<file path="src/rtl/xswitch_port_rx.sv">
// xswitch_port_rx: drains one xswitch output port. It issues one-cycle rd_en
// strobes while the switch reports a pending word, checks each returned word
// against the port's own address, and queues accepted words in a small FIFO
// that is presented as a valid/ready stream.
module xswitch_port_rx #(
  parameter int DATA_W = 16,
  parameter int ADDR_W = 16,
  parameter int DEPTH  = 4
) (
  input  logic                   clk,
  input  logic                   reset,
  input  logic                   rx_en,
  input  logic [ADDR_W-1:0]      my_addr,
  input  logic                   data_rdy,
  input  logic [DATA_W-1:0]      data_out,
  input  logic [ADDR_W-1:0]      addr_out,
  output logic                   rd_en,
  output logic                   m_valid,
  input  logic                   m_ready,
  output logic [DATA_W-1:0]      m_data,
  output logic [ADDR_W-1:0]      m_addr,
  output logic [$clog2(DEPTH):0] level,
  output logic                   addr_err,
  input  logic                   err_clr,
  output logic [15:0]            word_cnt,
  output logic [7:0]             drop_cnt
);

  localparam int PTR_W = $clog2(DEPTH);
  localparam int LVL_W = PTR_W + 1;
  // FIFO is full at DEPTH entries.
  localparam logic [LVL_W-1:0] LVL_FULL  = LVL_W'(DEPTH);
  // Chaining a new read from CAP needs room for the word being captured now
  // plus the word the next read will bring back.
  localparam logic [LVL_W-1:0] LVL_CHAIN = LVL_W'(DEPTH - 2);

  typedef enum logic [1:0] {
    S_IDLE = 2'd0,
    S_RD   = 2'd1,
    S_CAP  = 2'd2
  } state_e;

  // Saturating increment for the drop counter.
  function automatic logic [7:0] sat_inc8(input logic [7:0] v);
    return (v == 8'hFF) ? v : v + 8'd1;
  endfunction

  state_e            state_q;
  logic              rd_en_q;

  logic [DATA_W-1:0] mem_data_q [DEPTH];
  logic [ADDR_W-1:0] mem_addr_q [DEPTH];
  logic [PTR_W-1:0]  wr_ptr_q, wr_ptr_d;
  logic [PTR_W-1:0]  rd_ptr_q, rd_ptr_d;
  logic [LVL_W-1:0]  level_q, level_d;
  logic [DATA_W-1:0] last_data_q, last_data_d;
  logic [ADDR_W-1:0] last_addr_q, last_addr_d;

  logic              addr_err_q, addr_err_d;
  logic [7:0]        drop_cnt_q, drop_cnt_d;
  logic [15:0]       word_cnt_q, word_cnt_d;

  logic              can_start;
  logic              can_chain;
  logic              cap;
  logic              addr_match;
  logic              push;
  logic              drop;
  logic              pop;
  logic              head_valid;

  assign can_start  = rx_en & data_rdy & (level_q < LVL_FULL);
  assign can_chain  = rx_en & data_rdy & (level_q <= LVL_CHAIN);
  assign cap        = (state_q == S_CAP);
  assign addr_match = (addr_out == my_addr);
  assign push       = cap & addr_match;
  assign drop       = cap & ~addr_match;
  assign head_valid = (level_q != '0);
  assign pop        = head_valid & m_ready;

  // Read-strobe FSM; rd_en is registered and high exactly while in S_RD.
  always_ff @(posedge clk or negedge reset) begin
    if (!reset) begin
      state_q <= S_IDLE;
      rd_en_q <= 1'b0;
    end else begin
      case (state_q)
        S_IDLE: begin
          if (can_start) begin
            state_q <= S_RD;
            rd_en_q <= 1'b1;
          end else begin
            state_q <= S_IDLE;
            rd_en_q <= 1'b0;
          end
        end
        S_RD: begin
          state_q <= S_CAP;
          rd_en_q <= 1'b0;
        end
        S_CAP: begin
          if (can_chain) begin
            state_q <= S_RD;
            rd_en_q <= 1'b1;
          end else begin
            state_q <= S_IDLE;
            rd_en_q <= 1'b0;
          end
        end
        default: begin
          state_q <= S_IDLE;
          rd_en_q <= 1'b0;
        end
      endcase
    end
  end

  // FIFO storage; written only on an accepted capture, never reset.
  always_ff @(posedge clk) begin
    if (push) begin
      mem_data_q[wr_ptr_q] <= data_out;
      mem_addr_q[wr_ptr_q] <= addr_out;
    end
  end

  // Next-state for FIFO pointers, occupancy and the held head value.
  always_comb begin
    wr_ptr_d    = wr_ptr_q;
    rd_ptr_d    = rd_ptr_q;
    level_d     = level_q;
    last_data_d = last_data_q;
    last_addr_d = last_addr_q;
    if (push) begin
      wr_ptr_d = wr_ptr_q + PTR_W'(1);
    end
    if (pop) begin
      rd_ptr_d    = rd_ptr_q + PTR_W'(1);
      last_data_d = mem_data_q[rd_ptr_q];
      last_addr_d = mem_addr_q[rd_ptr_q];
    end
    case ({push, pop})
      2'b10:   level_d = level_q + LVL_W'(1);
      2'b01:   level_d = level_q - LVL_W'(1);
      default: level_d = level_q;
    endcase
  end

  // FIFO control registers.
  always_ff @(posedge clk or negedge reset) begin
    if (!reset) begin
      wr_ptr_q    <= '0;
      rd_ptr_q    <= '0;
      level_q     <= '0;
      last_data_q <= '0;
      last_addr_q <= '0;
    end else begin
      wr_ptr_q    <= wr_ptr_d;
      rd_ptr_q    <= rd_ptr_d;
      level_q     <= level_d;
      last_data_q <= last_data_d;
      last_addr_q <= last_addr_d;
    end
  end

  // Next-state for status: a mismatch in the same cycle as err_clr wins.
  always_comb begin
    addr_err_d = addr_err_q;
    drop_cnt_d = drop_cnt_q;
    word_cnt_d = word_cnt_q;
    if (drop) begin
      addr_err_d = 1'b1;
      drop_cnt_d = err_clr ? 8'd1 : sat_inc8(drop_cnt_q);
    end else if (err_clr) begin
      addr_err_d = 1'b0;
      drop_cnt_d = 8'd0;
    end
    if (push) begin
      word_cnt_d = word_cnt_q + 16'd1;
    end
  end

  // Status and counter registers.
  always_ff @(posedge clk or negedge reset) begin
    if (!reset) begin
      addr_err_q <= 1'b0;
      drop_cnt_q <= 8'd0;
      word_cnt_q <= 16'd0;
    end else begin
      addr_err_q <= addr_err_d;
      drop_cnt_q <= drop_cnt_d;
      word_cnt_q <= word_cnt_d;
    end
  end

  // When empty the stream outputs keep the last popped word (0 after reset).
  assign rd_en    = rd_en_q;
  assign m_valid  = head_valid;
  assign m_data   = head_valid ? mem_data_q[rd_ptr_q] : last_data_q;
  assign m_addr   = head_valid ? mem_addr_q[rd_ptr_q] : last_addr_q;
  assign level    = level_q;
  assign addr_err = addr_err_q;
  assign drop_cnt = drop_cnt_q;
  assign word_cnt = word_cnt_q;

endmodule

</file>
<file path="config.mk">
export PLATFORM = asap7
export DESIGN_NAME = xswitch_port_rx
export DESIGN_NICKNAME = d
export VERILOG_FILES = /design/src/rtl/xswitch_port_rx.sv
export SDC_FILE = /design/constraint.sdc
export NUM_CORES = 1
export LEC_CHECK = 0
export BUFFER_PORTS_ARGS = -buffer_cell BUFx2_ASAP7_75t_R
export CAP_MARGIN = 30
export CORE_MARGIN = 1.2
export CORE_UTILIZATION = 50
export CORNER = TC
export CTS_CLUSTER_SIZE = 24
export DETAILED_ROUTE_END_ITERATION = 10
export PLACE_DENSITY = 0.71
export REMOVE_ABC_BUFFERS = 1
export SYNTH_ARGS = -nofsm -noshare
export SYNTH_HDL_FRONTEND = slang
export SYNTH_SLANG_ARGS = --single-unit
</file>
<file path="constraint.sdc">
# times in ps, capacitances in fF
create_clock -name clk -period 740 [get_ports clk]
set_input_delay 111 -clock clk [delete_from_list [all_inputs] [get_ports clk]]
set_output_delay 111 -clock clk [all_outputs]
set_load 1 [all_outputs]
</file>
== After elaboration in Yosys (flattened, before gate mapping) ==
Memories as Yosys holds them, arrays and structs flattened.
Cells that the tools add are included.

* Memories: 2
* Word-level logic and storage cells: 56
* Bits in latches: 0
* RAM bits: 128
* Register bits: 67
* Memory bits (read-only): 0

{| class="wikitable"
|+ Memory list
! memory !! depth !! bits a word !! rd ports !! clocked after Yosys merged registers in !! wr ports !! line !! source
|-
| mem_addr_q || 4 || 16 || 1 || 0 || 1 || 52 || <nowiki>logic [ADDR_W-1:0] mem_addr_q [DEPTH];</nowiki>
|-
| mem_data_q || 4 || 16 || 1 || 0 || 1 || 51 || <nowiki>logic [DATA_W-1:0] mem_data_q [DEPTH];</nowiki>
|}

* Magnitude comparators: 2
* $mul: 0
* Shift-type cells: 0
* Divide/modulo/power cells: 0
* Add/sub/neg operators: 6
* Reduce and logical (&&, ||, !) cells: 5
* Bitwise logic cells: 7
* Multiplexer cells: 17
* Eq/ne operators: 7

{| class="wikitable"
|+ Operators by type and width
! operator !! count
|-
| 2-to-1 mux 16 bit || 2
|-
| 2-to-1 mux 8 bit || 4
|-
| adder 16 x 1 -> 16 bit (second input constant) || 1
|-
| == test 16 bit || 1
|-
| adder 8 x 1 -> 8 bit (second input constant) || 1
|-
| == test 8 bit (second input constant) || 1
|-
| 2-to-1 mux 1 bit || 8
|-
| AND 1 bit || 6
|-
| case mux 2 bit (3 select lines) || 1
|-
| case mux 3 bit (2 select lines) || 1
|-
| adder 2 x 1 -> 2 bit (second input constant) || 2
|-
| == test 2 x 1 -> 1 bit (second input constant) || 2
|-
| == test 2 bit (second input constant) || 2
|-
| nonzero test 2 bit || 2
|-
| adder 3 x 1 -> 3 bit (second input constant) || 1
|-
| <= comparator 3 x 2 -> 1 bit (second input constant) || 1
|-
| less-than comparator 3 bit (second input constant) || 1
|-
| nonzero test 3 bit || 1
|-
| subtractor 3 x 1 -> 3 bit (second input constant) || 1
|-
| zero test 2 bit || 1
|-
| inequality test 2 bit (second input constant) || 1
|-
| case mux 1 bit (2 select lines) || 1
|-
| AND reduction 2 bit || 1
|-
| inverter 1 bit || 1
|}

== Logic depth before layout (Yosys ltp) ==
Gate-level depths: netlist of run 1.

* Depth in word-level cells: 5
* Gate-level depth with buffers: 9

== Least setup slack after synthesis of run 1 ==
OpenSTA, ideal clock, no wires.

* Kind: input -> register
* Start point: input my_addr[1]
* End point: memory mem_addr_q[1][0]
* Arrival: 374.6 ps
* Required time: 722.5 ps
* Stages on the path: 9
* Path slack: 347.9 ps
* Path buffers: 3
* Library setup time: 17.5 ps
* Path through: XOR2x2 -> OR4x1 -> OR5x1 -> BUFx3 -> OR5x1 -> BUFx3 -> BUFx6f -> NAND2x1 -> OA21x2

* Cells in the longest elaborated chain, start to end: 4

{| class="wikitable"
|+ RTL lines
! element !! line !! source
|-
| start, declared || 13 || <nowiki>input logic [ADDR_W-1:0] my_addr,</nowiki>
|-
| == test 16 bit || 75 || <nowiki>assign addr_match = (addr_out == my_addr);</nowiki>
|-
| AND 1 bit || 76 || <nowiki>assign push = cap & addr_match;</nowiki>
|-
| 2-to-1 mux 1 bit || 120 || <nowiki>if (push) begin</nowiki>
|-
| 2-to-1 mux 1 bit (implied by the code) || 122 || <nowiki>mem_addr_q[wr_ptr_q] <= addr_out;</nowiki>
|-
| end, declared || 52 ||
|}

Every way passes these cells.

== Worst setup path in the final report of run 1 ==
* Start point: register rd_ptr_q[0]
* End point: output m_addr[13]

* Cells in the longest elaborated chain, start to end: 2

{| class="wikitable"
|+ RTL lines
! element !! line !! source
|-
| start, declared || 54 || <nowiki>logic [PTR_W-1:0] rd_ptr_q, rd_ptr_d;</nowiki>
|-
| start signal, assigned || 158 || <nowiki>rd_ptr_q <= rd_ptr_d;</nowiki>
|-
| memory (4 x 16 bit) || -- ||
|-
| 2-to-1 mux 16 bit || 199 || <nowiki>assign m_addr = head_valid ? mem_addr_q[rd_ptr_q] : last_addr_q;</nowiki>
|-
| end, declared || 21 || <nowiki>output logic [ADDR_W-1:0] m_addr,</nowiki>
|}

Every way passes these cells.

==> metrics, run 1 <==
Std-Cell Core Area 273.0 um2; wire length reported by the detailed router 2425 um; Hold Path Stages 2; first-iteration detailed-routing DRC count ~170; drt wl/cell 1.858 um; P&R area growth vs syn 12.22%; number of buffers on the longest clock path 2; power per unit of standard cell area approximately 6600 nW/um2; worst slew slack as a fraction of its limit 24.52%; HPWL after detailed placement around 1600 um; Final Max Slew Viols 0; clk sink count 194; internal reg-to-reg setup slack 344 ps; IO buf count between 100 and 150; number of register bits inferred by synthesis 194; post-route minimum period 520.4 ps; sequential fraction of the synthesis area 45.08%; residual antenna-violating net count after detailed routing 0; Pre-antenna DRT Iters 4; count of instances resized after the clock tree is built 0; Setup Viol. Count Final 0; fin crit share 70.33%; Worst Path Max Fanout 98; final hold viol count 0; area of all placed cells without fillers between 150 and 200 um2; via count of the first global-routing pass 8257; critical path endpoint category output pin; TritonCTS clock tree done; endpoint of the worst hold path drop_cnt[7]; Clock Tree Root BUFx4; TNS Setup 0 ps; share of flip-flops with an asynchronous set or reset after synthesis 34.02%; CP startpoint kind flop; die area approximately 360 um2; global-route total usage across every layer 8.186%; depth of the worst register-to-register path 7; max-cap viol count 0; transition at the pin with the smallest max-transition slack 241.5 ps; yosys synthesis warning count 1; buffers inserted during post-CTS setup optimization 0; capture point of the worst reg-to-reg path level[1]; worst min-delay path startpoint err_clr; vertical die dimension approximately 19 um; final weighted congestion in routability-driven placement approximately 0.52; global-route wire length before repair 3960 um; Layout Nets 1224; post-synthesis instance area 138.3 um2; GRT Residual Overflow 0; die outline width 19.03 um; share of the core filled with cells in the final layout ~57%; skew final 5.777 ps; vias per cell 6.936; Initial Utilization 50.65%; Mapped Cells slightly above 1000; number of buffers inserted during clock tree synthesis 17; insertion delay of the later-clocked pin in the worst-skew pair 85 ps; remaining routing DRC violations 0; maximum clock frequency ~1900 MHz; Area after DPL 148.3 um2; # rows ~60; number of distinct library cell variants in the gate-level netlist after synthesis 29; maximum number of pins on one net before global-route repair 99; top flip-flop cell by instance count after synthesis DFFHQNx1; deepest level of the CTS H-tree 4; mean instance size in the synthesized netlist between 0.1 and 0.15 um2; via count of the routed design roughly 9100; unrepaired setup endpoints after global routing false; register clock-pin slew on the reported worst setup and hold paths 18 ps; status finished clean; Ant. Diodes 0; class of the worst hold path in2reg; reg-to-reg startpoint level[0]; Peak supply drop slightly below 4 mV; Worst EP required 629 ps; worst setup path category reg2out; post-cts hold buffer count 0; number of top-level pins 116; arrival time of the worst setup path roughly 410 ps; Leakage Power 0.1399 uW; fraction of final layout cells sized beyond drive strength 1 37.28%
cells in the final DEF (no fill, tap or decap), types with 4 or more instances in the layout:
| cell | n |
|---|---|
| INVx1 | 99 |
| OR5x1 | 11 |
| INVx3 | 4 |
| NOR2x1 | 39 |
| NAND2x1 | 226 |
| OR3x1 | 10 |
| OAI21x1 | 4 |
| AO21x1 | 68 |
| BUFx2 | 115 |
| OR4x1 | 13 |
| XNOR2x2 | 18 |
| DFFASRHQNx1 | 66 |
| TIEHIx1 | 66 |
| OA211x2 | 36 |
| XOR2x2 | 17 |
| AND2x2 | 4 |
| OR2x2 | 4 |
| BUFx10 | 17 |
| BUFx4f | 4 |
| DFFHQNx1 | 128 |
| OA21x2 | 198 |
| AND3x1 | 4 |
| BUFx3 | 11 |
routing by layer:
layer | wire length [um] | vias up | global-route usage, %
M2 | 1024 | 4997 | 20.10
M5 | 72 | 0 | 2.230
M6 | 0 | 0 | 0
M1 | - | 3563 | -
M3 | 1124 | 419 | 15.55
M4 | 203 | 72 | 2.389
M7 | 0 | - | 0
flip-flops by register name, indices dropped and copies added (netlist names), 3 cells and up:
name	count
mem_data_q	64
last_addr_q	16
word_cnt	16
level	3
drop_cnt	8
last_data_q	16
mem_addr_q	64
synth_stat cells (2+ instances only):
| library cell | number | share of area (%) |
|---|---|---|
| AND3x1 | 4 | 0.25 |
| XNOR2x1 | 2 | 0.25 |
| OA211x2 | 36 | 3.0 |
| AO21x1 | 68 | 4.3 |
| BUFx2 | 37 | 2.0 |
| XOR2x2 | 17 | 2.0 |
| OA21x2 | 198 | 15 |
| OR4x1 | 13 | 0.96 |
| OR3x1 | 10 | 0.63 |
| DFFHQNx1 | 128 | 27 |
| NOR2x1 | 39 | 2.5 |
| DFFASRHQNx1 | 66 | 18 |
| NAND2x1 | 226 | 14 |
| OR2x2 | 4 | 0.25 |
| AND2x2 | 4 | 0.25 |
| BUFx6f | 12 | 1.3 |
| OAI21x1 | 4 | 0.34 |
| OR5x1 | 11 | 0.93 |
| NOR3x1 | 2 | 0.23 |
| BUFx3 | 17 | 1.1 |
| XNOR2x2 | 18 | 2.1 |
| INVx1 | 99 | 3.1 |
layout make-up:
| cell class | count | area [um2] |
|---|---|---|
| Clock buffer | 24 | 4.913 |
| Clock inverter | 8 | 0.9185 |
| Fill cell | 1470 | 117.8 |
| Inverter | 99 | 4.330 |
| Multi-Input combinational cell | 661 | 65.54 |
| Sequential cell | 194 | 62.34 |
| Tap cell | 122 | 3.558 |
| Tie cell | 66 | 2.887 |
| Timing Repair Buffer | 131 | 10.72 |
critical path, stage by stage (launching register included):
cell and delay (ps):
DFFASRHQNx1 64, BUFx6f 51, NOR2x1 40, AO21x1 29, AO21x1 26, OA21x2 27
BUFx2 21
through the flow:
step	cells	hold WS [ps]	setup WS (ps)	power [uW]
6_report	1305	40.79	219.6	1021
5_1_grt	1305	37.08	216.0	1055
4_1_cts	1302	39.48	231.6	1026
3_5_place_dp	1270	65.17	231.4	772.0
3_3_place_gp	1270	65.24	235.1	770.5
2_1_floorplan	1020	62.96	6.074	697.7
worst max-delay path by stage:
| stage | cells after the start | slack (ps) | start | to |
|---|---|---|---|---|
| after global routing | 5 | 216 | rd_ptr_q[1] | m_data[8] |
| after detailed placement | 8 | 231 | addr_out[7] | mem_data_q[1][9] |
| after global placement | 8 | 235 | addr_out[7] | mem_data_q[1][0] |
| after CTS | 5 | 232 | rd_ptr_q[1] | m_addr[4] |
| final | 6 | 220 | rd_ptr_q[0] | m_addr[13] |
| after floorplan | 6 | 6 | level[0] | level[1] |
cells by family after synthesis:
family / synth area share (%)
compound gates: 22.64
xor+xnor: 4.312
buf+inv: 7.506
flops: 45.08
other cells: 0.03163
simple gates: 20.43
power by group:
group,internal (uW),total [uW],switching [uW],leakage (uW)
logic,214,410,195,0.0931
clock network,142,258,116,0.00815
registers,330,353,22.6,0.0387
Note: power is estimated with default switching activity, not from simulation.
==> run 2, diff against run 1 <==
- ABC_AREA: default -> 1
- PLACE_DENSITY: 0.71 -> 0.74
- clock period: 740 -> 445 ps (I/O delays scaled with it)
==> metrics, run 2 <==
via count of the first global-routing pass 9752; sequential cell fraction of total power 31.9%; unrepaired setup endpoints after global routing true; top flip-flop cell by instance count after synthesis DFFHQNx1; Worst EP required 378 ps; fraction of synthesized cell area taken by the top area cell type 25.13%; Final Max Slew Viols 0; worst setup path category reg2out; area of the multi-input gates 74.05 um2; sequential cell area 62.34 um2; global-route wire length before repair 4720 um; number of filler instances in the final layout 1483; cell seen most often among critical-path stages AO21x1; share of total power in combinational logic 44.2%; die outline width 19.63 um; number of register bits inferred by synthesis 194; fin crit share 98.40%; residual antenna-violating net count after detailed routing 0; Pre-antenna DRT Iters 4; post-route worst hold slack 8.017 ps; via count of the routed design 10368; overall power 1865 uW; remaining routing DRC violations 0; clk sink count between 150 and 200; sequential fraction of the synthesis area between 40% and 50%; Leakage Power 0.1372 uW; register clock-pin slew on the reported worst setup and hold paths roughly 19 ps; Setup Viol. Count Final 0; final weighted congestion in routability-driven placement 0.5406; number of buffers on the longest clock path 2; drt wl/cell between 2 and 2.5 um; Peak supply drop 3.933 mV; share of the core filled with cells in the final layout around 57%; TritonCTS clock tree done; share of flip-flops with an asynchronous set or reset after synthesis 34.02%; worst slew slack as a fraction of its limit 24.86%; HPWL after detailed placement 1928 um; class of the worst hold path in2reg; skew final roughly 6.4 ps; M4 wire len 282 um; most frequent cells in the layout AO21x1 (263), OAI21x1 (143), DFFHQNx1 (128); Std-Cell Core Area ~290 um2; Clock Tree Root BUFx4; top cells by instance count after synthesis AO21x1 (263), OAI21x1 (143), DFFHQNx1 (128); Layout Nets 1312; post-route minimum period approximately 440 ps; global-route total usage across every layer a little under a tenth; P&R area growth vs syn 11.70%; Net Switching 651.2 uW; Crit path max-delay family compound AO/OA/AOI/OAI gates; Routed M2 length 1133 um; maximum number of pins on one net before global-route repair 78; IO buf count 115; worst slack after detailed placement approximately 80 ps; die area 385.5 um2; sum of M3 wire segment lengths after detailed routing between 1000 and 1500 um; Critical Path Max Stage Delay 69 ps; series of cell instances along the critical path BUFx5 > AO21x1 > AO21x1 > AND2x2 > NOR2x1 > AO21x1 > BUFx2; cell with the most instances after synthesis AO21x1; transition at the pin with the smallest max-transition slack 240.5 ps; buffers inserted during post-CTS setup optimization 0; deepest level of the CTS H-tree 4; Mapped Cells ~1100; Largest regs mem_addr_q (64), mem_data_q (64); clock group share of total power 23.9%; TNS Setup 0 ps; critical path endpoint category output pin; vertical die dimension between 15 and 20 um; Worst Path Max Fanout 65; max-cap viol count 0; Slowest cell on crit path DFFASRHQNx1; Int Power 1213 uW; insertion delay of the later-clocked pin in the worst-skew pair 87 ps; mean instance size in the synthesized netlist 0.1332 um2; final hold viol count 0; Sw Share 34.92%; fin worst setup slack ~7.1 ps; GRT Residual Overflow 0; Ant. Diodes 0; arrival time of the worst setup path approximately 370 ps; number of distinct library cell variants in the gate-level netlist after synthesis 27; vias per cell 7.422; CP bufs+invs 2; largest cells by area after synthesis DFFHQNx1 (25%), DFFASRHQNx1 (17%), AO21x1 (15%); # rows 63; first-iteration detailed-routing DRC count ~210; fraction of final layout cells sized beyond drive strength 1 21.79%; CP startpoint kind flop; post-synthesis instance area 148.5 um2; power per unit of standard cell area 11240 nW/um2; cell taking the most area after synthesis DFFHQNx1; number of buffers inserted during clock tree synthesis 17; number of top-level pins 116; maximum clock frequency 2284 MHz; Initial Utilization 50.84%; wire length reported by the detailed router around 2900 um; status finished clean; commonest non-fill, non-tap cell in the layout AO21x1; yosys synthesis warning count 1
[run 2: cell types whose count changed after synthesis, sizes merged, moves of 8 or more]
cell   before  now
AND2        4   37
AO21       68  263
NOR2       39  101
BUF        67   85
NAND2     226   34
XOR2       17   41
OR4        13   65
OAI21       4  143
OA21      198    0
OR5        11    0
AND3        4   12
OA211      36    0
[run 2: what timing repair did]
item,4_1_cts,5_1_grt
gates resized for setup,1,4
setup endpoints to repair,21,32
hold buffers,1,3
hold endpoints to repair,1,3
gates cloned,0,0
pin swaps,0,0
[run 2: cell families after synthesis]
logic type	count (synthesis)	share of synthesized area, %
flip-flops	194	41.98
AND/OR/NAND/NOR	264	16.72
XOR/XNOR	57	6.165
other	1	0.02945
AO/OA/AOI/OAI	409	26.98
buffers and inverters	190	8.129
[run 2: worst paths after layout]
path                                     end         startpoint  cells after the start  slack [ps]
setup reg to reg           mem_data_q[0][14]         state_q[0]                      7         122
setup / recovery                   m_data[5]        rd_ptr_q[1]                      7           7
min in group asynchronous        word_cnt[4]              reset                      3          14
max in group asynchronous    last_data_q[12]              reset                      4         335
hold reg to reg            mem_data_q[2][13]  mem_data_q[2][13]                      1          50
hold / removal              mem_data_q[3][3]        data_out[3]                      3           8
[run 2: routing by layer]
metal	track usage, %	share of wire, %
M7	0	0
M6	0	0
M5	2.313	3.1
M4	2.481	9.7
M3	18.62	48
M2	21.86	39
[run 2: final cells by class]
type                    instances  share of cell area, %
clock inverters                11                  1.239
clock buffers                  21                  2.751
flip-flops and latches        194                  37.58
tie cells                      66                  1.740
well taps                     126                  2.215
multi-input cells             730                  44.64
inverters                     105                  2.812
repair buffers                144                  7.022
[run 2: worst register-to-register path: stages, from the launching register on]
cell	delay, ps
DFFASRHQNx1	68
INVx1	19
NOR2x1	30
INVx1	28
NOR3x1	46
AND3x1	41
BUFx3	52
OAI21x1	28
[run 2: through the flow]
step | area [um2] | std cells
finish | 165.9 | 1397
global route | 165.9 | 1397
floorplan | 143.9 | 1095
global placement | 158.4 | 1360
detailed placement | 158.9 | 1361
CTS | 165.6 | 1394
[run 2: power groups by stage]
stage / clock [uW] / sequential (uW) / combinational, uW
after CTS: 448 / 595 / 830
final: 445 / 595 / 825
after floorplan: 0 / 638 / 614
after global placement: 0 / 611 / 819
after detailed placement: 0 / 612 / 826
after global routing: 464 / 597 / 873
